File: src/rtl/ram_pkg.sv
// Shared constants for the FIFO controller and its external dual-port RAM.
package ram_pkg;

  localparam int unsigned DATA_WIDTH_DEF = 8;
  localparam int unsigned DEPTH_DEF      = 256;
  localparam int unsigned RAM_RD_LATENCY = 1;

  function automatic int unsigned addr_w(input int unsigned depth);
    return $clog2(depth);
  endfunction

  localparam int unsigned ADDR_W_DEF = addr_w(DEPTH_DEF);

endpackage

File: src/rtl/fifo_ptr.sv
// Enable-gated wrapping pointer of W bits; the MSB is the lap bit, only the
// lower W-1 bits are presented as the RAM address.
module fifo_ptr #(
  parameter int unsigned W = 9
) (
  input  logic         clk,
  input  logic         rst_n,
  input  logic         en_i,
  output logic [W-2:0] addr_o
);

  logic [W-1:0] ptr_q, ptr_d;

  always_comb begin
    ptr_d = ptr_q;
    if (en_i) ptr_d = ptr_q + 1'b1;
  end

  always_ff @(posedge clk or negedge rst_n) begin
    if (!rst_n) ptr_q <= '0;
    else        ptr_q <= ptr_d;
  end

  assign addr_o = ptr_q[W-2:0];

endmodule

File: src/rtl/fifo_ctrl.sv
// Synchronous FIFO controller driving an external dual-port RAM with
// registered read data; holds only pointers, occupancy and status flags.
module fifo_ctrl
  import ram_pkg::*;
#(
  parameter  int unsigned DATA_WIDTH = DATA_WIDTH_DEF,
  parameter  int unsigned DEPTH      = DEPTH_DEF,
  parameter  int unsigned AF_LEVEL   = DEPTH - 4,
  localparam int unsigned ADDR_W     = addr_w(DEPTH)
) (
  input  logic                  clk,
  input  logic                  rst_n,
  input  logic                  wr_en,
  input  logic [DATA_WIDTH-1:0] wr_data,
  input  logic                  rd_en,
  output logic [DATA_WIDTH-1:0] rd_data,
  output logic                  rd_valid,
  output logic                  full,
  output logic                  empty,
  output logic                  almost_full,
  output logic [ADDR_W:0]       count,
  output logic                  overflow,
  output logic                  underflow,
  output logic                  ram_we,
  output logic [ADDR_W-1:0]     ram_waddr,
  output logic [DATA_WIDTH-1:0] ram_wdata,
  output logic                  ram_re,
  output logic [ADDR_W-1:0]     ram_raddr,
  input  logic [DATA_WIDTH-1:0] ram_rdata
);

  localparam logic [ADDR_W:0] DEPTH_C = (ADDR_W+1)'(DEPTH);
  localparam logic [ADDR_W:0] AF_C    = (ADDR_W+1)'(AF_LEVEL);

  logic              wr_acc, rd_acc;
  logic [ADDR_W-1:0] waddr, raddr;
  logic [ADDR_W:0]   count_q, count_d;
  logic              full_q, full_d, empty_q, empty_d, af_q, af_d;
  logic              rd_valid_q, overflow_q, underflow_q;

  // rst_n gating keeps the RAM strobes low in reset, where full=0 alone would not.
  assign wr_acc = wr_en & ~full_q  & rst_n;
  assign rd_acc = rd_en & ~empty_q & rst_n;

  fifo_ptr #(.W(ADDR_W + 1)) u_wptr (
    .clk    (clk),
    .rst_n  (rst_n),
    .en_i   (wr_acc),
    .addr_o (waddr)
  );

  fifo_ptr #(.W(ADDR_W + 1)) u_rptr (
    .clk    (clk),
    .rst_n  (rst_n),
    .en_i   (rd_acc),
    .addr_o (raddr)
  );

  always_comb begin
    count_d = count_q;
    case ({wr_acc, rd_acc})
      2'b10:   count_d = count_q + 1'b1;
      2'b01:   count_d = count_q - 1'b1;
      default: count_d = count_q;
    endcase
    full_d  = (count_d == DEPTH_C);
    empty_d = (count_d == '0);
    af_d    = (count_d >= AF_C);
  end

  always_ff @(posedge clk or negedge rst_n) begin
    if (!rst_n) begin
      count_q     <= '0;
      full_q      <= 1'b0;
      empty_q     <= 1'b1;
      af_q        <= 1'b0;
      rd_valid_q  <= 1'b0;
      overflow_q  <= 1'b0;
      underflow_q <= 1'b0;
    end else begin
      count_q     <= count_d;
      full_q      <= full_d;
      empty_q     <= empty_d;
      af_q        <= af_d;
      rd_valid_q  <= rd_acc;
      overflow_q  <= wr_en & full_q;
      underflow_q <= rd_en & empty_q;
    end
  end

  assign ram_we      = wr_acc;
  assign ram_waddr   = waddr;
  assign ram_wdata   = wr_data;
  assign ram_re      = rd_acc;
  assign ram_raddr   = raddr;
  assign rd_data     = ram_rdata;
  assign rd_valid    = rd_valid_q;
  assign full        = full_q;
  assign empty       = empty_q;
  assign almost_full = af_q;
  assign count       = count_q;
  assign overflow    = overflow_q;
  assign underflow   = underflow_q;

endmodule

File: config.mk
export PLATFORM = ihp-sg13g2
export DESIGN_NAME = fifo_ctrl
export DESIGN_NICKNAME = d
export VERILOG_FILES = /design/src/rtl/ram_pkg.sv /design/src/rtl/fifo_ptr.sv /design/src/rtl/fifo_ctrl.sv
export SDC_FILE = /design/constraint.sdc
export NUM_CORES = 1
export LEC_CHECK = 0
export CAP_MARGIN = 25
export CORE_ASPECT_RATIO = 0.9
export CORE_UTILIZATION = 55
export CTS_CLUSTER_DIAMETER = 40
export CTS_CLUSTER_SIZE = 8
export DETAILED_ROUTE_END_ITERATION = 16
export DONT_BUFFER_PORTS = 1
export HOLD_SLACK_MARGIN = 0.1
export PLACE_DENSITY = 0.77
export RECOVER_POWER = 100
export SETUP_SLACK_MARGIN = 0.3
export SYNTH_ARGS = -nofsm -noshare
export SYNTH_HDL_FRONTEND = slang
export SYNTH_SLANG_ARGS = --single-unit
File: constraint.sdc
create_clock -name clk -period 1.4 [get_ports clk]
set_clock_uncertainty 0.05 [all_clocks]
set_input_delay 0.14 -clock clk [delete_from_list [all_inputs] [get_ports clk]]
set_output_delay 0.14 -clock clk [all_outputs]
set_load 0.01 [all_outputs]
==> results.txt <==
----------------------------------------------------
[GRT]
  GR Layer Usage Metal4 ... less than 1%
  Largest net degree at the start of global routing ... 32
  Initial antenna violation count ... 0
  Vias in the first global route ... between 1,000 and 1,500
  Most congested layer reported by global routing ... Metal2
  Metal2 capacity usage during global routing ... around 18%
  Total grt overflow ... 0
  All-layer global routing usage ... 6.71%
  Metal3 Track Usage GR ... about a tenth
  First-pass GRT wire length ... a little over 8000 um

[Placed design]
  Half-perimeter wire length of the detailed placement result ... roughly 3400 um
  Final weighted congestion in routability-driven placement ... 0.480
  Port Buffer Count ... 0
  Placed standard-cell area ... around 2800 um^2

[Routing]
  Antenna-violating nets left ... 0
  Metal2 Wirelength ... just under 3000 um
  Via total after detailed routing ... approximately 1,300
  Sum of routed wire length over all layers ... between 5000 and 6000 um
  Routed length per instance ... roughly 26 um
  Router iterations before antenna repair ... 4
  Vias/cell ... a little under 6
  Routed length on Metal4 ... 228 um
  Starting DRC count in detailed routing ... 103
  Metal3 layer wire length in the routed design ... 2270 um
  Number of remaining DRC errors ... 0

[Timing]
  Unrepaired setup endpoints after global routing ... yes
  Relative slew margins ... about nine tenths
  Transition time at the pin with the least slew margin ... about 220 ps
  Final Max Slew Viols ... 0
  Smallest hold slack ... about 230 ps
  Max-fanout violation count ... 0
  Period Utilization, post-route ... roughly 99%
  Count of final hold-check violations ... 0
  Fmax ... 722 MHz
  Setup-violating endpoint count in the final report ... 0
  Time the final worst path needs with I/O delays and setup ... between 1000 and 1500 ps

[Setup path]
  Family of cells with the greatest summed delay on the critical path ... simple AND/OR/NAND/NOR gates
  Slowest stage cell on the critical path ... sg13g2_dfrbpq_2
  Cells on worst reg2reg path ... 9
  Reg2reg end ... empty
  Worst endpoint data arrival time ... around 1400 ps
  Crit Reg-Reg Startpoint ... empty
  Critical Path RT ... between 1000 and 1500 ps
  Largest fanout on the critical path ... 4
  Dominant cell type by count on the critical path ... sg13g2_buf_2
  Critical path endpoint category ... flip-flop
  Worst setup path class ... flip-flop to flip-flop
  Reg-to-reg setup timing slack ... 10 ps
  Crit path buf inv count ... 3
  Crit path cell chain ... nand3_1 -> buf_4 -> nor4_2 -> buf_2 -> buf_2 -> xnor2_1 -> a22oi_1 -> nand2b_1 -> or4_1
  Longest individual stage delay on the worst path ... 190 ps
  Critical Path Start Type ... flip-flop

[Logic synthesis]
  Synthesized Nets ... between 150 and 200
  XOR/XNOR share of the synthesized area ... around 14%
  Average footprint of a synthesized cell ... roughly 18 um^2
  Synthesized area ... roughly 2800 um^2
  Area share of and/or/nand/nor cells after synthesis ... 17.9%
  Number of unique standard cell types used by synthesis ... 30
  Multiplexer area fraction after synthesis ... under 10%
  Largest family of logic cells by synthesized area ... simple AND/OR/NAND/NOR gates
  Sequential area share after synthesis ... approximately 54%
  Complex-gate fraction of the synthesized area ... 5.20%
  Post-synthesis instance total ... 154
  Number of synthesized register bits ... 31
  Count of synthesis-stage warnings from yosys ... 1

[Status]
  Result of the run ... completed

[Cells and area]
  Commonest cells after routing, fill and taps aside ... 44 x sg13g2_buf_1, 26 x sg13g2_dfrbpq_1, 20 x sg13g2_xnor2_1, 13 x sg13g2_buf_4, 10 x sg13g2_buf_2
  Net total in the final layout ... between 200 and 250
  Syn-to-layout area delta ... 24.2%
  Antenna fix cells ... 0
  Share of final-layout standard cells stronger than drive strength 1 ... approximately a quarter
  Finished layout cell area ... between 3000 and 4000 um^2
  # fillers ... 200
  Leading cell type in the layout, fill and taps excluded ... sg13g2_buf_1

[Clock network]
  CTS max path bufs ... 2
  CTS tree ... built
  Inserted Clock Buffers ... 9
  Count of clock tree sinks ... 31
  Clock tree root driver cell ... sg13g2_buf_4
  Clock transition time at the flip-flop clock pins of the worst setup and hold paths ... around 40 ps
  Latest clock arrival within the worst-skew pair ... roughly 220 ps
  H-tree level count ... 3

[Die]
  # Taps ... 0
  Area of the core ... between 4000 and 5000 um^2
  Number of placed I/O pins ... 69
  DIE AREA ... about 11,000 um^2
  Effective utilization at floorplan ... between 50% and 60%
  Number of cell rows ... 17
  Die boundary width ... about 110 um
  Height of the chip ... roughly 100 um

[Power]
  Standby leakage power ... roughly 0.11 uW
  IR Drop Worst-Case VDD ... between 10 and 15 mV
  P per Cell Area ... 893 nW/um^2
  PnR Total Power ... slightly above 3000 uW

[Hold path]
  Number of instances on the worst hold path ... 0
  Startpoint of the worst hold path ... wr_data[4]
  Hold Path Sink ... ram_wdata[4]
  Hold Crit Class ... input pin to output port

[Job]
  Max Cap Viol ... 0

----------------------------------------------------
-- layer usage --
metal   vias to the layer above  part of all wire [%]
Metal5                        -                     0
Metal1                      632                     -
Metal3                       46                    42
Metal2                      578                    54
Metal4                        0                   4.2
-- flip-flops by register name (all words and copies together) (netlist names) --
name / cells
overflow: 1
rd_valid: 1
u_rptr.ptr_q: 8
full: 1
u_wptr.ptr_q: 8
empty: 1
count: 9
almost_full: 1
underflow: 1
-- metrics by stage --
| step | instances | utilization, % | setup TNS, ps | setup WS (ps) |
|---|---|---|---|---|
| 2_1_floorplan | 154 | - | 0 | 112 |
| 3_3_place_gp | 151 | 58.0 | 0 | 78.3 |
| 3_5_place_dp | 151 | 58.0 | 0 | 16.9 |
| 4_1_cts | 198 | 69.0 | 0 | 128 |
| 5_1_grt | 211 | 72.4 | -76.9 | -42.7 |
| 6_report | 211 | 72.4 | 0 | 14.3 |
-- cell usage after synthesis (all sizes together) --
| master | n | area, um^2 |
|---|---|---|
| or3 | 1 | 12.7 |
| nor3 | 4 | 36.3 |
| nor2 | 12 | 87.1 |
| a21o | 1 | 12.7 |
| buf | 18 | 149 |
| inv | 8 | 45.4 |
| mux2 | 2 | 38.1 |
| xnor2 | 20 | 290 |
| nand4 | 3 | 32.7 |
| nand2b | 1 | 9.07 |
| a22oi | 8 | 86.8 |
| nand3 | 5 | 45.4 |
| or2 | 3 | 29.0 |
| or4 | 1 | 14.5 |
| nand2 | 8 | 58.1 |
| dfrbpq | 31 | 1520 |
| and2 | 7 | 63.5 |
| xor2 | 7 | 102 |
| o21ai | 2 | 18.1 |
| a21oi | 3 | 27.2 |
| and4 | 1 | 14.5 |
| nand3b | 2 | 25.4 |
| nor4 | 3 | 43.5 |
| nor2b | 3 | 27.2 |
-- cell type report --
type | instances | area (um^2) | share of cell area (%)
repair buffers | 59 | 568 | 16.4
clock inverters | 1 | 5.44 | 0.157
flip-flops and latches | 31 | 1530 | 44.1
inverters | 8 | 47.2 | 1.36
multi-input cells | 97 | 1140 | 32.9
clock buffers | 15 | 174 | 5.03
-- power breakdown --
part / internal (uW) / switching (uW) / total [uW]
sequential: 1620 / 266 / 1890
combinational: 343 / 359 / 702
clock: 285 / 216 / 501
-- logic make-up (layout without fill, tap and decap cells) --
| group | Yosys count | in the layout |
|---|---|---|
| simple gates | 54 | 54 |
| xor+xnor | 27 | 27 |
| compound gates | 14 | 14 |
| buf+inv | 26 | 83 |
| flops | 31 | 31 |
| mux | 2 | 2 |
-- worst register-to-register path: stages, from the launching register on --
cell             delay, ps
sg13g2_dfrbpq_2        190
sg13g2_nand3_1          90
sg13g2_buf_4           110
sg13g2_nor4_2          190
sg13g2_buf_2           130
sg13g2_buf_2            80
sg13g2_xnor2_1          90
sg13g2_a22oi_1          60
sg13g2_nand2b_1        120
sg13g2_or4_1           170
-- worst max path at each step --
| stage | end | cells past startpoint | slack [ps] | from |
|---|---|---|---|---|
| 2_1_floorplan | empty | 7 | 110 | empty |
| 3_3_place_gp | empty | 6 | 80 | empty |
| 3_5_place_dp | empty | 7 | 20 | empty |
| 4_1_cts | empty | 8 | 130 | empty |
| 5_1_grt | empty | 9 | -40 | empty |
| 6_report | empty | 9 | 10 | empty |
-- repair_timing --
| item | CTS | global route |
|---|---|---|
| setup buffers | 28 | 8 |
| endpoints found under the setup margin | 17 | 23 |
| hold buffers | 3 | 0 |
| resized for setup | 14 | 15 |
| pin swaps | 14 | 10 |
| hold endpoints to repair | 33 | 0 |
(Power assumes the default switching activity.)
